**config.mk**
```make
export PLATFORM = asap7
export DESIGN_NAME = ws2812_serializer_flat
export DESIGN_NICKNAME = d
export VERILOG_FILES = /design/src/rtl/ws2812_serializer_if.sv /design/src/rtl/ws2812_serializer.sv /design/src/flat_wrapper.sv
export SDC_FILE = /design/constraint.sdc
export NUM_CORES = 1
export LEC_CHECK = 0
export BUFFER_PORTS_ARGS = -buffer_cell BUFx2_ASAP7_75t_R
export CORE_ASPECT_RATIO = 1.2
export CORE_MARGIN = 1.5
export CORE_UTILIZATION = 36
export CORNER = BC
export CTS_CLUSTER_SIZE = 24
export DETAILED_ROUTE_END_ITERATION = 8
export HOLD_SLACK_MARGIN = 8.0
export PLACE_DENSITY = 0.62
export SLEW_MARGIN = 20
export SYNTH_ARGS = -nofsm -noshare
export SYNTH_HDL_FRONTEND = slang
export SYNTH_SLANG_ARGS = --single-unit
```
**constraint.sdc**
```tcl
# times in ps, capacitances in fF
create_clock -name clk -period 260 [get_ports clk]
set_input_delay 26 -clock clk [delete_from_list [all_inputs] [get_ports clk]]
set_output_delay 26 -clock clk [all_outputs]
set_load 5 [all_outputs]
```
**src/rtl/ws2812_serializer_if.sv**
```systemverilog
// Read-port handshake between the pixel FIFO and the WS2812 serializer.
interface ws2812_serializer_if;
   logic [23:0] in_data;
   logic        in_valid;
   logic        in_ready;

   modport master (output in_data, output in_valid, input in_ready);
   modport slave  (input in_data, input in_valid, output in_ready);
endinterface

```
**src/rtl/ws2812_serializer.sv**
```systemverilog
// Serializes 24-bit pixel words MSB first onto a WS2812 chain as NRZ
// pulse-width-coded bits, closing each frame with a low latch gap.
module ws2812_serializer #(
   parameter int T0H    = 16,
   parameter int T1H    = 32,
   parameter int TBIT   = 50,
   parameter int TRESET = 2000,
   parameter int CW     = 16
) (
   input  logic               clk,
   input  logic               rst,
   input  logic               clear_n,
   ws2812_serializer_if.slave pix,
   output logic               led_out,
   output logic               busy,
   output logic               frame_done
);

   typedef enum logic [1:0] {
      S_IDLE  = 2'd0,
      S_SHIFT = 2'd1,
      S_LATCH = 2'd2
   } state_t;

   localparam logic [CW-1:0] LP_BIT_LAST = CW'(TBIT - 1);
   localparam logic [CW-1:0] LP_RST_LAST = CW'(TRESET - 1);
   localparam logic [CW-1:0] LP_T0H      = CW'(T0H);
   localparam logic [CW-1:0] LP_T1H      = CW'(T1H);
   localparam logic [CW-1:0] LP_CNT_ONE  = CW'(1);

   state_t        r_state;
   logic [23:0]   r_shift;
   logic [4:0]    r_idx;
   logic [CW-1:0] r_cnt;
   logic          r_led;
   logic          r_busy;
   logic          r_frame_done;

   state_t        w_state_nxt;
   logic [23:0]   w_shift_nxt;
   logic [4:0]    w_idx_nxt;
   logic [CW-1:0] w_cnt_nxt;
   logic [CW-1:0] w_thigh;
   logic          w_ready;
   logic          w_xfer;
   logic          w_led_nxt;
   logic          w_busy_nxt;
   logic          w_fd_nxt;

   // Ready only when idle or on the final cycle of the last bit, so chained pixels have no gap
   assign w_ready = !rst && clear_n &&
                    ((r_state == S_IDLE) ||
                     ((r_state == S_SHIFT) && (r_idx == 5'd0) && (r_cnt == LP_BIT_LAST)));
   assign w_xfer       = pix.in_valid && w_ready;
   assign pix.in_ready = w_ready;

   assign w_thigh    = r_shift[23] ? LP_T1H : LP_T0H;
   assign w_led_nxt  = clear_n && (r_state == S_SHIFT) && (r_cnt < w_thigh);
   assign w_fd_nxt   = clear_n && (r_state == S_LATCH) && (r_cnt == LP_RST_LAST);
   assign w_busy_nxt = (r_state != S_IDLE) && (w_state_nxt != S_IDLE);

   assign led_out    = r_led;
   assign busy       = r_busy;
   assign frame_done = r_frame_done;

   // Next-state, shift and counter logic
   always_comb begin
      w_state_nxt = r_state;
      w_shift_nxt = r_shift;
      w_idx_nxt   = r_idx;
      w_cnt_nxt   = r_cnt;
      if (!clear_n) begin
         w_state_nxt = S_IDLE;
         w_shift_nxt = 24'd0;
         w_idx_nxt   = 5'd0;
         w_cnt_nxt   = {CW{1'b0}};
      end else begin
         case (r_state)
            S_IDLE: begin
               if (w_xfer) begin
                  w_state_nxt = S_SHIFT;
                  w_shift_nxt = pix.in_data;
                  w_idx_nxt   = 5'd23;
                  w_cnt_nxt   = {CW{1'b0}};
               end else begin
                  w_state_nxt = S_IDLE;
               end
            end
            S_SHIFT: begin
               if (r_cnt == LP_BIT_LAST) begin
                  w_cnt_nxt = {CW{1'b0}};
                  if (r_idx != 5'd0) begin
                     w_idx_nxt   = r_idx - 5'd1;
                     w_shift_nxt = {r_shift[22:0], 1'b0};
                  end else if (w_xfer) begin
                     w_shift_nxt = pix.in_data;
                     w_idx_nxt   = 5'd23;
                  end else begin
                     w_state_nxt = S_LATCH;
                  end
               end else begin
                  w_cnt_nxt = r_cnt + LP_CNT_ONE;
               end
            end
            S_LATCH: begin
               if (r_cnt == LP_RST_LAST) begin
                  w_state_nxt = S_IDLE;
                  w_cnt_nxt   = {CW{1'b0}};
               end else begin
                  w_cnt_nxt = r_cnt + LP_CNT_ONE;
               end
            end
            default: begin
               w_state_nxt = S_IDLE;
               w_cnt_nxt   = {CW{1'b0}};
            end
         endcase
      end
   end

   // State and registered outputs
   always_ff @(posedge clk or posedge rst) begin
      if (rst) begin
         r_state      <= S_IDLE;
         r_shift      <= 24'd0;
         r_idx        <= 5'd0;
         r_cnt        <= {CW{1'b0}};
         r_led        <= 1'b0;
         r_busy       <= 1'b0;
         r_frame_done <= 1'b0;
      end else begin
         r_state      <= w_state_nxt;
         r_shift      <= w_shift_nxt;
         r_idx        <= w_idx_nxt;
         r_cnt        <= w_cnt_nxt;
         r_led        <= w_led_nxt;
         r_busy       <= w_busy_nxt;
         r_frame_done <= w_fd_nxt;
      end
   end

endmodule

```
**src/flat_wrapper.sv**
```systemverilog
// flat-port wrapper written by rule: the top's interface ports become plain ports
module ws2812_serializer_flat 
#(
   parameter int T0H    = 16,
   parameter int T1H    = 32,
   parameter int TBIT   = 50,
   parameter int TRESET = 2000,
   parameter int CW     = 16
)
  (clk, rst, clear_n, led_out, busy, frame_done, pix_in_data, pix_in_valid, pix_in_ready);
  ws2812_serializer_if pix_i ();
  input  logic clk;
  input  logic rst;
  input  logic clear_n;
  output logic led_out;
  output logic busy;
  output logic frame_done;
  input wire logic [$bits(pix_i.in_data)-1:0] pix_in_data;
  input wire logic [$bits(pix_i.in_valid)-1:0] pix_in_valid;
  output wire logic [$bits(pix_i.in_ready)-1:0] pix_in_ready;
  assign pix_i.in_data = pix_in_data;
  assign pix_i.in_valid = pix_in_valid;
  assign pix_in_ready = pix_i.in_ready;
  ws2812_serializer #(.T0H(T0H), .T1H(T1H), .TBIT(TBIT), .TRESET(TRESET), .CW(CW)) u_core (.clk(clk), .rst(rst), .clear_n(clear_n), .pix(pix_i), .led_out(led_out), .busy(busy), .frame_done(frame_done));
endmodule
```
==> results by group, run 1 <==
Synth
  – Post-synthesis instance area: 39.7 sq um
  – Synth Warn #: 1
  – Synthesis-stage register bit count: 50
  – XOR/XNOR Fraction of Synth Area: 0.0162
  – Register area share after synthesis: 0.477
  – Post-Syn Instances: 255
  – Avg Cell Area, Syn: around 0.16 sq um
  – Compound-Gate Fraction of Synth Area: 0.249
  – Post-synthesis async set-or-reset flop share: 1.00
  – Synth Flop Type: DFFASRHQNx1
  – Ranking of synthesized cells by area: DFFASRHQNx1 48%, AO222x2 10%, INVx1 5.4%
  – Post-synthesis adder-cell area fraction: 0
  – Synth area leader: DFFASRHQNx1
  – Library cells used by synthesis: 39
  – Largest family of logic cells by synthesized area: compound AO/OA/AOI/OAI gates
  – Yosys top cell area share: 0.477
  – Post-synthesis simple-gate area fraction: 0.166

Flow run
  – MaxCap Viol Count: 0

Floorplan
  – Die Height: around 15 um
  – Initial Util: 0.366
  – Die ar.: 183 sq um
  – Die W: around 13 um
  – Core area: between 100 and 150 sq um
  – Site Rows: 42
  – IO Count: 32

Placed design
  – Placed Instances: around 420
  – Placer Congestion: between 0.5 and 0.6
  – Dpl ws: between 20 and 25 ps
  – Port buffer count: 31
  – Final HPWL DP: slightly below 600 um

STA
  – Fin Setup TNS: 0 ps
  – Final setup margin: about 6.3 ps
  – Max Fclk: about 3.9 GHz
  – Tmin final: 254 ps
  – Slew @ Worst Pin: 87.0 ps
  – Hold Fails Final Rpt: 0
  – Final setup viols: 0
  – Fin crit share: 0.976
  – Final Skew: 3.93 ps
  – Slew margin rel.: 0.728
  – Final Slew Violations: 0
  – Final hold slack: 9.20 ps
  – RSZ-0062 raised after global routing: false

Setup path
  – Worst EP arrival: around 230 ps
  – R2R cell count: 6
  – Crit Path Category: reg2out
  – R2r endpoint: u_core.r_shift[18]
  – Worst EP required: between 200 and 250 ps
  – CP Capture Type: primary output
  – Crit. Startpoint: u_core.r_cnt[14]
  – Setup crit end: pix_in_ready
  – CP max FO: 7
  – Crit start category: flip-flop
  – Worst R2R Setup Slack: 18 ps
  – Reg-to-Reg Start: u_core.r_cnt[14]

Clock network
  – Clk Latency, worst-skew pair: between 40 and 50 ps
  – CTS resizes: 0
  – H-Tree Depth: 2
  – Bufs on Longest Clock Path: 2
  – Num CTS Buffers: 5
  – CTS clk-pin slew, worst paths: 24 ps
  – Clk Tree Root Cell: BUFx4
  – Sinks on Clock Net: 50
  – CTS tree: built

Finish
  – Post-route insts no fill: 480
  – # diodes: 0
  – Fraction of layout cells with a size suffix above 1: 0.414
  – Area Overhead vs Synth: 30.0%
  – Nets@finish: 423

Detailed routing
  – Drt first pass iters: 4
  – Residual DRC: 0
  – Antenna-violating nets left: 0
  – Vias: 3071
  – Wl on M2: about 330 um
  – Initial detailed-routing violation count: approximately 110
  – M3 routed WL: 432 um
  – Wire length per cell: roughly 1.7 um
  – WL M4: between 40 and 50 um
  – Via/cell ratio: about 6.4
  – Final WL: ~840 um

Global routing
  – GRT overflow: 0
  – Pin count of the biggest net entering global routing: 35
  – Vias in the first global route: around 2800
  – GRT Total Usage: 0.0550
  – Global-route wire length before repair: roughly 1300 um

Worst hold path
  – Min-delay worst type: in2reg

Pwr
  – Leakage: between 20 and 25 nW
  – Tot Pwr: approximately 0.86 mW
  – P per Cell Area: about 17000 nW/um^2
  – Max rail drop VDD: around 5.0 mV

Status
  – Status: finished clean
registers in the layout (all words and copies together) (netlist names):
signal             count
u_core.busy            1
u_core.frame_done      1
u_core.led_out         1
u_core.r_cnt          16
u_core.r_idx           5
u_core.r_shift        24
u_core.r_state         2
final cells by class:
| class | instances | area [sq um] |
|---|---|---|
| repair buffers | 99 | 7.51 |
| tie cells | 50 | 2.19 |
| flip-flops and latches | 50 | 19.0 |
| clock buffers | 5 | 0.510 |
| multi-input cells | 140 | 17.1 |
| inverters | 49 | 2.16 |
| fillers | 530 | 56.8 |
| clock inverters | 3 | 0.744 |
| well taps | 84 | 2.45 |
per-layer routing:
layer | global-route usage | vias up | part of all wire
M1 | - | 1171 | -
M2 | 0.123 | 1734 | 0.40
M3 | 0.114 | 142 | 0.52
M4 | 0.0128 | 24 | 0.053
M5 | 0.0179 | 0 | 0.033
M6 | 0 | 0 | 0
M7 | 0 | - | 0
worst max-delay path, stage by stage (launching register included):
cell	delay [ps]
DFFASRHQNx1	50
AND5x2	35
AND4x2	33
AO31x2	23
AND3x1	19
BUFx2	19
per-stage QoR:
| stage | area [sq um] | util |
|---|---|---|
| 2_1_floorplan | 41.9 | - |
| 3_3_place_gp | 46.2 | 0.426 |
| 3_5_place_dp | 46.2 | 0.426 |
| 4_1_cts | 50.6 | 0.467 |
| 5_1_grt | 51.6 | 0.476 |
| 6_report | 51.6 | 0.476 |
cell usage after synthesis, drive strengths merged (5+ instances only):
| cell type | number |
|---|---|
| AND2 | 8 |
| AND3 | 10 |
| AO21 | 6 |
| AO222 | 23 |
| BUF | 15 |
| DFFASRHQN | 50 |
| INV | 49 |
| NAND2 | 7 |
| NOR2 | 5 |
| OA21 | 6 |
| OA211 | 5 |
| OAI21 | 6 |
| OR3 | 13 |
| OR4 | 7 |
cell families after synthesis:
family                    Yosys count
and+or+nand+nor                    66
other                               1
AOI/OAI and AO/OA                  70
DFF                                50
buffers and inverters              64
xor gates and xnor gates            4
worst min path at each step:
stage,endpoint,slack (ps),from,cells after the start
finish,u_core.r_shift[0],9,pix_in_data[0],4
global placement,u_core.r_cnt[3],43,rst,2
CTS,u_core.r_shift[2],8,pix_in_data[2],3
floorplan,u_core.r_shift[0],32,pix_in_data[0],2
global route,u_core.r_shift[0],8,pix_in_data[0],4
detailed placement,u_core.r_idx[0],43,rst,2
layout by cell type (no fill, tap or decap), types with 2 or more instances in the layout:
| master | n |
|---|---|
| OR4x1 | 7 |
| XOR2x2 | 2 |
| AND4x2 | 2 |
| AO22x1 | 4 |
| AOI22x1 | 3 |
| OR3x1 | 11 |
| AND3x1 | 10 |
| BUFx3 | 20 |
| NAND3x1 | 2 |
| AOI211x1 | 3 |
| AO221x1 | 2 |
| DFFASRHQNx1 | 50 |
| OR3x2 | 2 |
| OR5x1 | 4 |
| OA211x2 | 5 |
| AO32x1 | 4 |
| BUFx4 | 5 |
| TIEHIx1 | 50 |
| INVx1 | 48 |
| OA21x2 | 6 |
| OAI21x1 | 6 |
| BUFx2 | 79 |
| XNOR2x2 | 2 |
| AND2x2 | 8 |
| AO21x1 | 5 |
| AND5x1 | 3 |
| AND4x1 | 2 |
| NOR2x1 | 5 |
| AO222x2 | 23 |
| NAND2x1 | 7 |
| CKINVDCx5p33 | 2 |
| AOI21x1 | 4 |
power breakdown:
group | internal [mW] | switching [mW]
clock | 0.0577 | 0.110
combinational | 0.183 | 0.205
sequential | 0.269 | 0.0321
what timing repair did:
action / in CTS / in global routing
setup buffers: 2 / 6
hold buffers: 41 / 7
setup endpoints to repair: 1 / 1
hold endpoints to repair: 42 / 7
(Power assumes the default switching activity.)
==> run 2, diff against run 1 <==
--- a/config.mk
+++ b/config.mk
@@ -13,7 +13,7 @@
 export CTS_CLUSTER_SIZE = 24
 export DETAILED_ROUTE_END_ITERATION = 8
 export HOLD_SLACK_MARGIN = 8.0
-export PLACE_DENSITY = 0.62
+export PLACE_DENSITY_LB_ADDON = 0.3
 export SLEW_MARGIN = 20
 export SYNTH_ARGS = -nofsm -noshare
 export SYNTH_HDL_FRONTEND = slang
==> results by group, run 2 (synthesized netlist as in run 1, its figures left out) <==
Floorplan
  – Site Rows: 42 (unchanged)
  – Die W: 12.6 um (unchanged)
  – IO Count: 32 (unchanged)
  – Die ar.: 183 sq um (unchanged)
  – Initial Util: 0.366 (unchanged)
  – Core area: 108 sq um (unchanged)
  – Die Height: 14.5 um (unchanged)

Detailed routing
  – Drt first pass iters: 3 (was 4)
  – Vias: 2958 (was 3071)
  – Wire length per cell: 1.68 um (was 1.74 um)
  – Initial detailed-routing violation count: 76 (was 112)
  – Residual DRC: 0 (unchanged)
  – Antenna-violating nets left: 0 (unchanged)
  – Final WL: 798 um (was 836 um)
  – Via/cell ratio: 6.23 (was 6.40)

Placed design
  – Final HPWL DP: 568 um (was 580 um)
  – Port buffer count: 31 (unchanged)
  – Placer Congestion: 0.542 (was 0.536)
  – Placed Instances: 415 (was 416)

STA
  – Final setup viols: 0 (unchanged)
  – Fin Setup TNS: 0 ps (unchanged)
  – RSZ-0062 raised after global routing: false (unchanged)
  – Tmin final: 248 ps (was 254 ps)
  – Slew @ Worst Pin: 91.8 ps (was 87.0 ps)
  – Final Skew: 3.57 ps (was 3.93 ps)
  – Hold Fails Final Rpt: 0 (unchanged)
  – Slew margin rel.: 0.713 (was 0.728)
  – Fin crit share: 0.954 (was 0.976)
  – Max Fclk: 4.03 GHz (was 3.94 GHz)
  – Final Slew Violations: 0 (unchanged)

Finish
  – Max reg flops: 24 (unchanged)
  – Fraction of layout cells with a size suffix above 1: 0.407 (was 0.414)
  – Largest Register: u_core.r_shift (unchanged)
  – Post-route insts no fill: 475 (was 480)
  – # diodes: 0 (unchanged)
  – Nets@finish: 418 (was 423)
  – Area Overhead vs Synth: 28.6% (was 30.0%)
  – Commonest non-fill, non-tap cells in the layout: 76 x BUFx2, 50 x DFFASRHQNx1, 50 x TIEHIx1 (was 79 x BUFx2, 50 x DFFASRHQNx1, 50 x TIEHIx1)
  – Final core occ: 0.471 (was 0.476)
  – Commonest non-fill, non-tap cell in the layout: BUFx2 (unchanged)
  – Biggest regs: u_core.r_shift x24, u_core.r_cnt x16, u_core.r_idx x5 (unchanged)

Clock network
  – CTS tree: built (unchanged)
  – CTS resizes: 0 (unchanged)
  – H-Tree Depth: 2 (unchanged)
  – Bufs on Longest Clock Path: 2 (unchanged)
  – Clk Latency, worst-skew pair: 45 ps (was 46 ps)
  – Sinks on Clock Net: 50 (unchanged)
  – Num CTS Buffers: 5 (unchanged)
  – Clk Tree Root Cell: BUFx4 (unchanged)
  – CTS clk-pin slew, worst paths: 24 ps (about the same)

Pwr
  – Max rail drop VDD: 4.55 mV (was 4.99 mV)
  – Leakage: 23.7 nW (was 24.0 nW)
  – P per Cell Area: 16600 nW/um^2 (about the same)

Setup path
  – CP max FO: 4 (was 7)
  – Crit Path Category: reg2out (unchanged)
  – CP Capture Type: primary output (unchanged)
  – Crit start category: flip-flop (unchanged)
  – Worst EP required: 234 ps (about the same)
  – Worst EP arrival: 222 ps (was 228 ps)
  – Reg-to-Reg Start: u_core.r_cnt[12] (was u_core.r_cnt[14])
  – Crit. Startpoint: u_core.r_cnt[12] (was u_core.r_cnt[14])

Status
  – Status: finished clean (unchanged)

Flow run
  – MaxCap Viol Count: 0 (unchanged)

Global routing
  – Pin count of the biggest net entering global routing: 38 (was 35)
  – Vias in the first global route: 2682 (was 2777)
  – GRT Total Usage: 0.0523 (was 0.0550)
  – Global-route wire length before repair: 1280 um (was 1350 um)
  – GRT overflow: 0 (unchanged)

Worst hold path
  – Min-delay worst type: in2reg (unchanged)
  – HP Start: pix_in_data[10] (was pix_in_data[0])
-- run 2: worst paths after layout --
| kind | to | slack (ps) | cells past startpoint |
|---|---|---|---|
| worst min register to register | u_core.r_idx[3] | 45 | 1 |
| worst max-delay path | pix_in_ready | 12 | 5 |
| min in group asynchronous | u_core.r_cnt[3] | 14 | 4 |
| worst max register to register | u_core.r_shift[22] | 20 | 6 |
| max in group asynchronous | u_core.r_shift[22] | 175 | 5 |
| worst min-delay path | u_core.r_shift[10] | 9 | 3 |
-- run 2: layout make-up --
| type | count | area (sq um) |
|---|---|---|
| fillers | 536 | 57.3 |
| flip-flops and latches | 50 | 19.0 |
| multi-input cells | 140 | 17.1 |
| repair buffers | 94 | 7.12 |
| well taps | 84 | 2.45 |
| tie cells | 50 | 2.19 |
| inverters | 49 | 2.16 |
| clock inverters | 3 | 0.554 |
| clock buffers | 5 | 0.510 |
-- run 2: repair_timing --
item,4_1_cts,5_1_grt
hold buffers,40,5
setup buffers,3,4
hold endpoints to repair,40,5
setup endpoints to repair,1,1
-- run 2: worst max-delay path, stage by stage, from the launching register on --
cell and delay, ps:
DFFASRHQNx1 52, AND5x2 33, AND4x2 33, AO31x2 19, AND3x1 18, BUFx2 20
-- run 2: where the power goes --
| group | switching (mW) | leakage [nW] | internal (mW) |
|---|---|---|---|
| clock | 0.109 | 0.659 | 0.0582 |
| combinational | 0.201 | 17.9 | 0.179 |
| sequential | 0.0320 | 5.14 | 0.269 |
| total | 0.342 | 23.7 | 0.506 |
-- run 2: metrics by stage --
| stage | hold slack [ps] | worst slack, ps | power, mW | instance area [sq um] |
|---|---|---|---|---|
| 3_3_place_gp | 40.1 | 31.4 | 0.667 | 46.1 |
| 6_report | 8.98 | 12.0 | 0.848 | 51.0 |
| 4_1_cts | 8.09 | 0.395 | 0.845 | 50.3 |
| 3_5_place_dp | 40.8 | 30.7 | 0.666 | 46.1 |
| 2_1_floorplan | 31.6 | 33.8 | 0.628 | 41.9 |
| 5_1_grt | 8.08 | 6.00 | 0.879 | 51.0 |
-- run 2: metal layers --
layer | GRT usage | part of all wire | routed length [um] | up-vias
M1 | - | - | - | 1161
M2 | 0.114 | 0.38 | 302 | 1635
M3 | 0.108 | 0.52 | 414 | 129
M4 | 0.0130 | 0.061 | 49 | 33
M5 | 0.0190 | 0.040 | 32 | 0
M6 | 0 | 0 | 0 | 0
M7 | 0 | 0 | 0 | -
==> run 3, diff against run 2 <==
--- a/config.mk
+++ b/config.mk
@@ -13,7 +13,7 @@
 export CTS_CLUSTER_SIZE = 24
 export DETAILED_ROUTE_END_ITERATION = 8
 export HOLD_SLACK_MARGIN = 8.0
-export PLACE_DENSITY_LB_ADDON = 0.3
+export PLACE_DENSITY_LB_ADDON = 0.08
 export SLEW_MARGIN = 20
 export SYNTH_ARGS = -nofsm -noshare
 export SYNTH_HDL_FRONTEND = slang
==> results by group, run 3 (synthesized netlist as in run 1, its figures left out) <==
STA
  – Slew @ Worst Pin: 116 ps (was 91.8 ps)
  – Max Fclk: 3.98 GHz (was 4.03 GHz)
  – Tmin final: 251 ps (was 248 ps)
  – Final setup viols: 0 (unchanged)
  – RSZ-0062 raised after global routing: false (unchanged)
  – Fin Setup TNS: 0 ps (unchanged)
  – Hold Fails Final Rpt: 0 (unchanged)
  – Final Slew Violations: 0 (unchanged)
  – Final Skew: 2.85 ps (was 3.57 ps)
  – Fin crit share: 0.966 (was 0.954)
  – Slew margin rel.: 0.637 (was 0.713)

Placed design
  – Port buffer count: 31 (unchanged)
  – Final HPWL DP: 588 um (was 568 um)
  – Placer Congestion: 0.513 (was 0.542)
  – Placed Instances: 415 (unchanged)

Pwr
  – Comb pwr share: 0.439 (was 0.448)
  – Seq pwr share: 0.352 (was 0.355)
  – Clock share of power: 0.210 (was 0.197)
  – P per Cell Area: 17100 nW/um^2 (was 16600 nW/um^2)
  – Int Power: 0.525 mW (was 0.506 mW)
  – Switching fraction of total power: 0.390 (was 0.403)
  – Leakage: 22.9 nW (was 23.7 nW)
  – Net Switching: 0.335 mW (was 0.342 mW)
  – Max rail drop VDD: 4.27 mV (was 4.55 mV)

Setup path
  – Crit Path Category: reg2out (unchanged)
  – CP max FO: 4 (unchanged)
  – Worst EP required: 234 ps (about the same)
  – Crit. Startpoint: u_core.r_cnt[11] (was u_core.r_cnt[12])
  – R2R cell count: 6 (unchanged)
  – Reg-to-Reg Start: u_core.r_cnt[11] (was u_core.r_cnt[12])
  – R2r endpoint: u_core.r_shift[21] (was u_core.r_shift[22])
  – Worst EP arrival: 225 ps (was 222 ps)
  – Crit start category: flip-flop (unchanged)
  – Worst R2R Setup Slack: 18 ps (was 20 ps)
  – CP Capture Type: primary output (unchanged)
  – Setup crit end: pix_in_ready (unchanged)

Detailed routing
  – M3 routed WL: 425 um (was 414 um)
  – Antenna-violating nets left: 0 (unchanged)
  – Drt first pass iters: 4 (was 3)
  – Initial detailed-routing violation count: 37 (was 76)
  – Wl on M2: 329 um (was 302 um)
  – Via/cell ratio: 6.41 (was 6.23)
  – Vias: 2989 (was 2958)
  – WL M4: 35 um (was 49 um)
  – Final WL: 818 um (was 798 um)
  – Wire length per cell: 1.76 um (was 1.68 um)
  – Residual DRC: 0 (unchanged)

Clock network
  – Clk Tree Root Cell: BUFx4 (unchanged)
  – CTS tree: built (unchanged)
  – Sinks on Clock Net: 50 (unchanged)
  – Bufs on Longest Clock Path: 2 (unchanged)
  – CTS clk-pin slew, worst paths: 22 ps (was 24 ps)
  – H-Tree Depth: 2 (unchanged)
  – Num CTS Buffers: 5 (unchanged)
  – Clk Latency, worst-skew pair: 45 ps (about the same)
  – CTS resizes: 0 (unchanged)

Finish
  – Nets@finish: 409 (was 418)
  – Max reg flops: 24 (unchanged)
  – Area Overhead vs Synth: 26.4% (was 28.6%)
  – Fraction of layout cells with a size suffix above 1: 0.393 (was 0.407)
  – # diodes: 0 (unchanged)
  – Commonest non-fill, non-tap cell in the layout: BUFx2 (unchanged)
  – Biggest regs: u_core.r_shift x24, u_core.r_cnt x16, u_core.r_idx x5 (unchanged)
  – Post-route insts no fill: 466 (was 475)
  – Largest Register: u_core.r_shift (unchanged)
  – Final core occ: 0.463 (was 0.471)
  – Commonest non-fill, non-tap cells in the layout: 72 x BUFx2, 50 x DFFASRHQNx1, 50 x TIEHIx1 (was 76 x BUFx2, 50 x DFFASRHQNx1, 50 x TIEHIx1)

Status
  – Status: finished clean (unchanged)

Floorplan
  – IO Count: 32 (unchanged)
  – Core area: 108 sq um (unchanged)
  – Die ar.: 183 sq um (unchanged)
  – Site Rows: 42 (unchanged)
  – Die W: 12.6 um (unchanged)
  – Initial Util: 0.366 (unchanged)
  – Die Height: 14.5 um (unchanged)

Global routing
  – GRT Total Usage: 0.0551 (was 0.0523)
  – Vias in the first global route: 2792 (was 2682)
  – Global-route wire length before repair: 1340 um (was 1280 um)
  – Pin count of the biggest net entering global routing: 52 (was 38)
  – GRT overflow: 0 (unchanged)

Flow run
  – MaxCap Viol Count: 0 (unchanged)

Worst hold path
  – Worst hold stages: 3 (unchanged)
  – Min-delay worst type: in2reg (unchanged)
run 3: changes by cell type in the layout (fill, tap and decap cells not counted), sizes merged:
cell,delta
BUF,-8
CKINVDC,-1
run 3: power by group through the flow:
stage / Clock (mW) / Sequential [mW] / Combinational, mW
finish: 0.180 / 0.302 / 0.377
detailed placement: 0 / 0.310 / 0.360
CTS: 0.185 / 0.303 / 0.375
floorplan: 0 / 0.300 / 0.328
global placement: 0 / 0.309 / 0.361
global route: 0.193 / 0.306 / 0.395
run 3: layout make-up:
type / count / area [sq um]
inverters: 49 / 2.16
fillers: 563 / 58.2
flip-flops and latches: 50 / 19.0
clock inverters: 2 / 0.190
tie cells: 50 / 2.19
repair buffers: 85 / 6.39
clock buffers: 6 / 0.744
multi-input cells: 140 / 17.1
well taps: 84 / 2.45
run 3: metal layers:
| metal | GRT usage | share of wire | vias to the layer above |
|---|---|---|---|
| M7 | 0 | 0 | - |
| M6 | 0 | 0 | 0 |
| M5 | 0.0186 | 0.032 | 0 |
| M4 | 0.0139 | 0.043 | 23 |
| M3 | 0.113 | 0.52 | 105 |
| M2 | 0.122 | 0.40 | 1718 |
| M1 | - | - | 1143 |
run 3: worst min-delay path by stage:
| stage | startpoint | endpoint | slack [ps] |
|---|---|---|---|
| CTS | pix_in_data[17] | u_core.r_shift[17] | 8 |
| floorplan | pix_in_data[0] | u_core.r_shift[0] | 32 |
| finish | pix_in_data[4] | u_core.r_shift[4] | 9 |
| global placement | pix_in_data[23] | u_core.r_shift[23] | 44 |
| global route | pix_in_data[11] | u_core.r_shift[11] | 8 |
| detailed placement | pix_in_data[23] | u_core.r_shift[23] | 44 |
run 3: stage by stage:
| step | hold slack [ps] | power (mW) | setup WS, ps | instance area, sq um |
|---|---|---|---|---|
| 6_report | 9.29 | 0.860 | 8.75 | 50.2 |
| 3_3_place_gp | 44.5 | 0.670 | 28.2 | 46.1 |
| 2_1_floorplan | 31.6 | 0.628 | 33.8 | 41.9 |
| 5_1_grt | 8.04 | 0.894 | 1.92 | 50.2 |
| 3_5_place_dp | 44.5 | 0.669 | 26.1 | 46.1 |
| 4_1_cts | 8.06 | 0.863 | 7.64 | 49.2 |
run 3: what timing repair did:
| action | CTS | global route |
|---|---|---|
| endpoints found under the hold margin | 26 | 14 |
| setup buffers | 2 | 0 |
| hold buffers | 27 | 14 |
| setup endpoints to repair | 1 | 0 |
run 3: worst max-delay path, stage by stage, from the launching register on:
cell and delay, ps:
DFFASRHQNx1 53, AND5x2 35, AND4x2 33, AO31x2 18
AND3x1 18, BUFx2 20
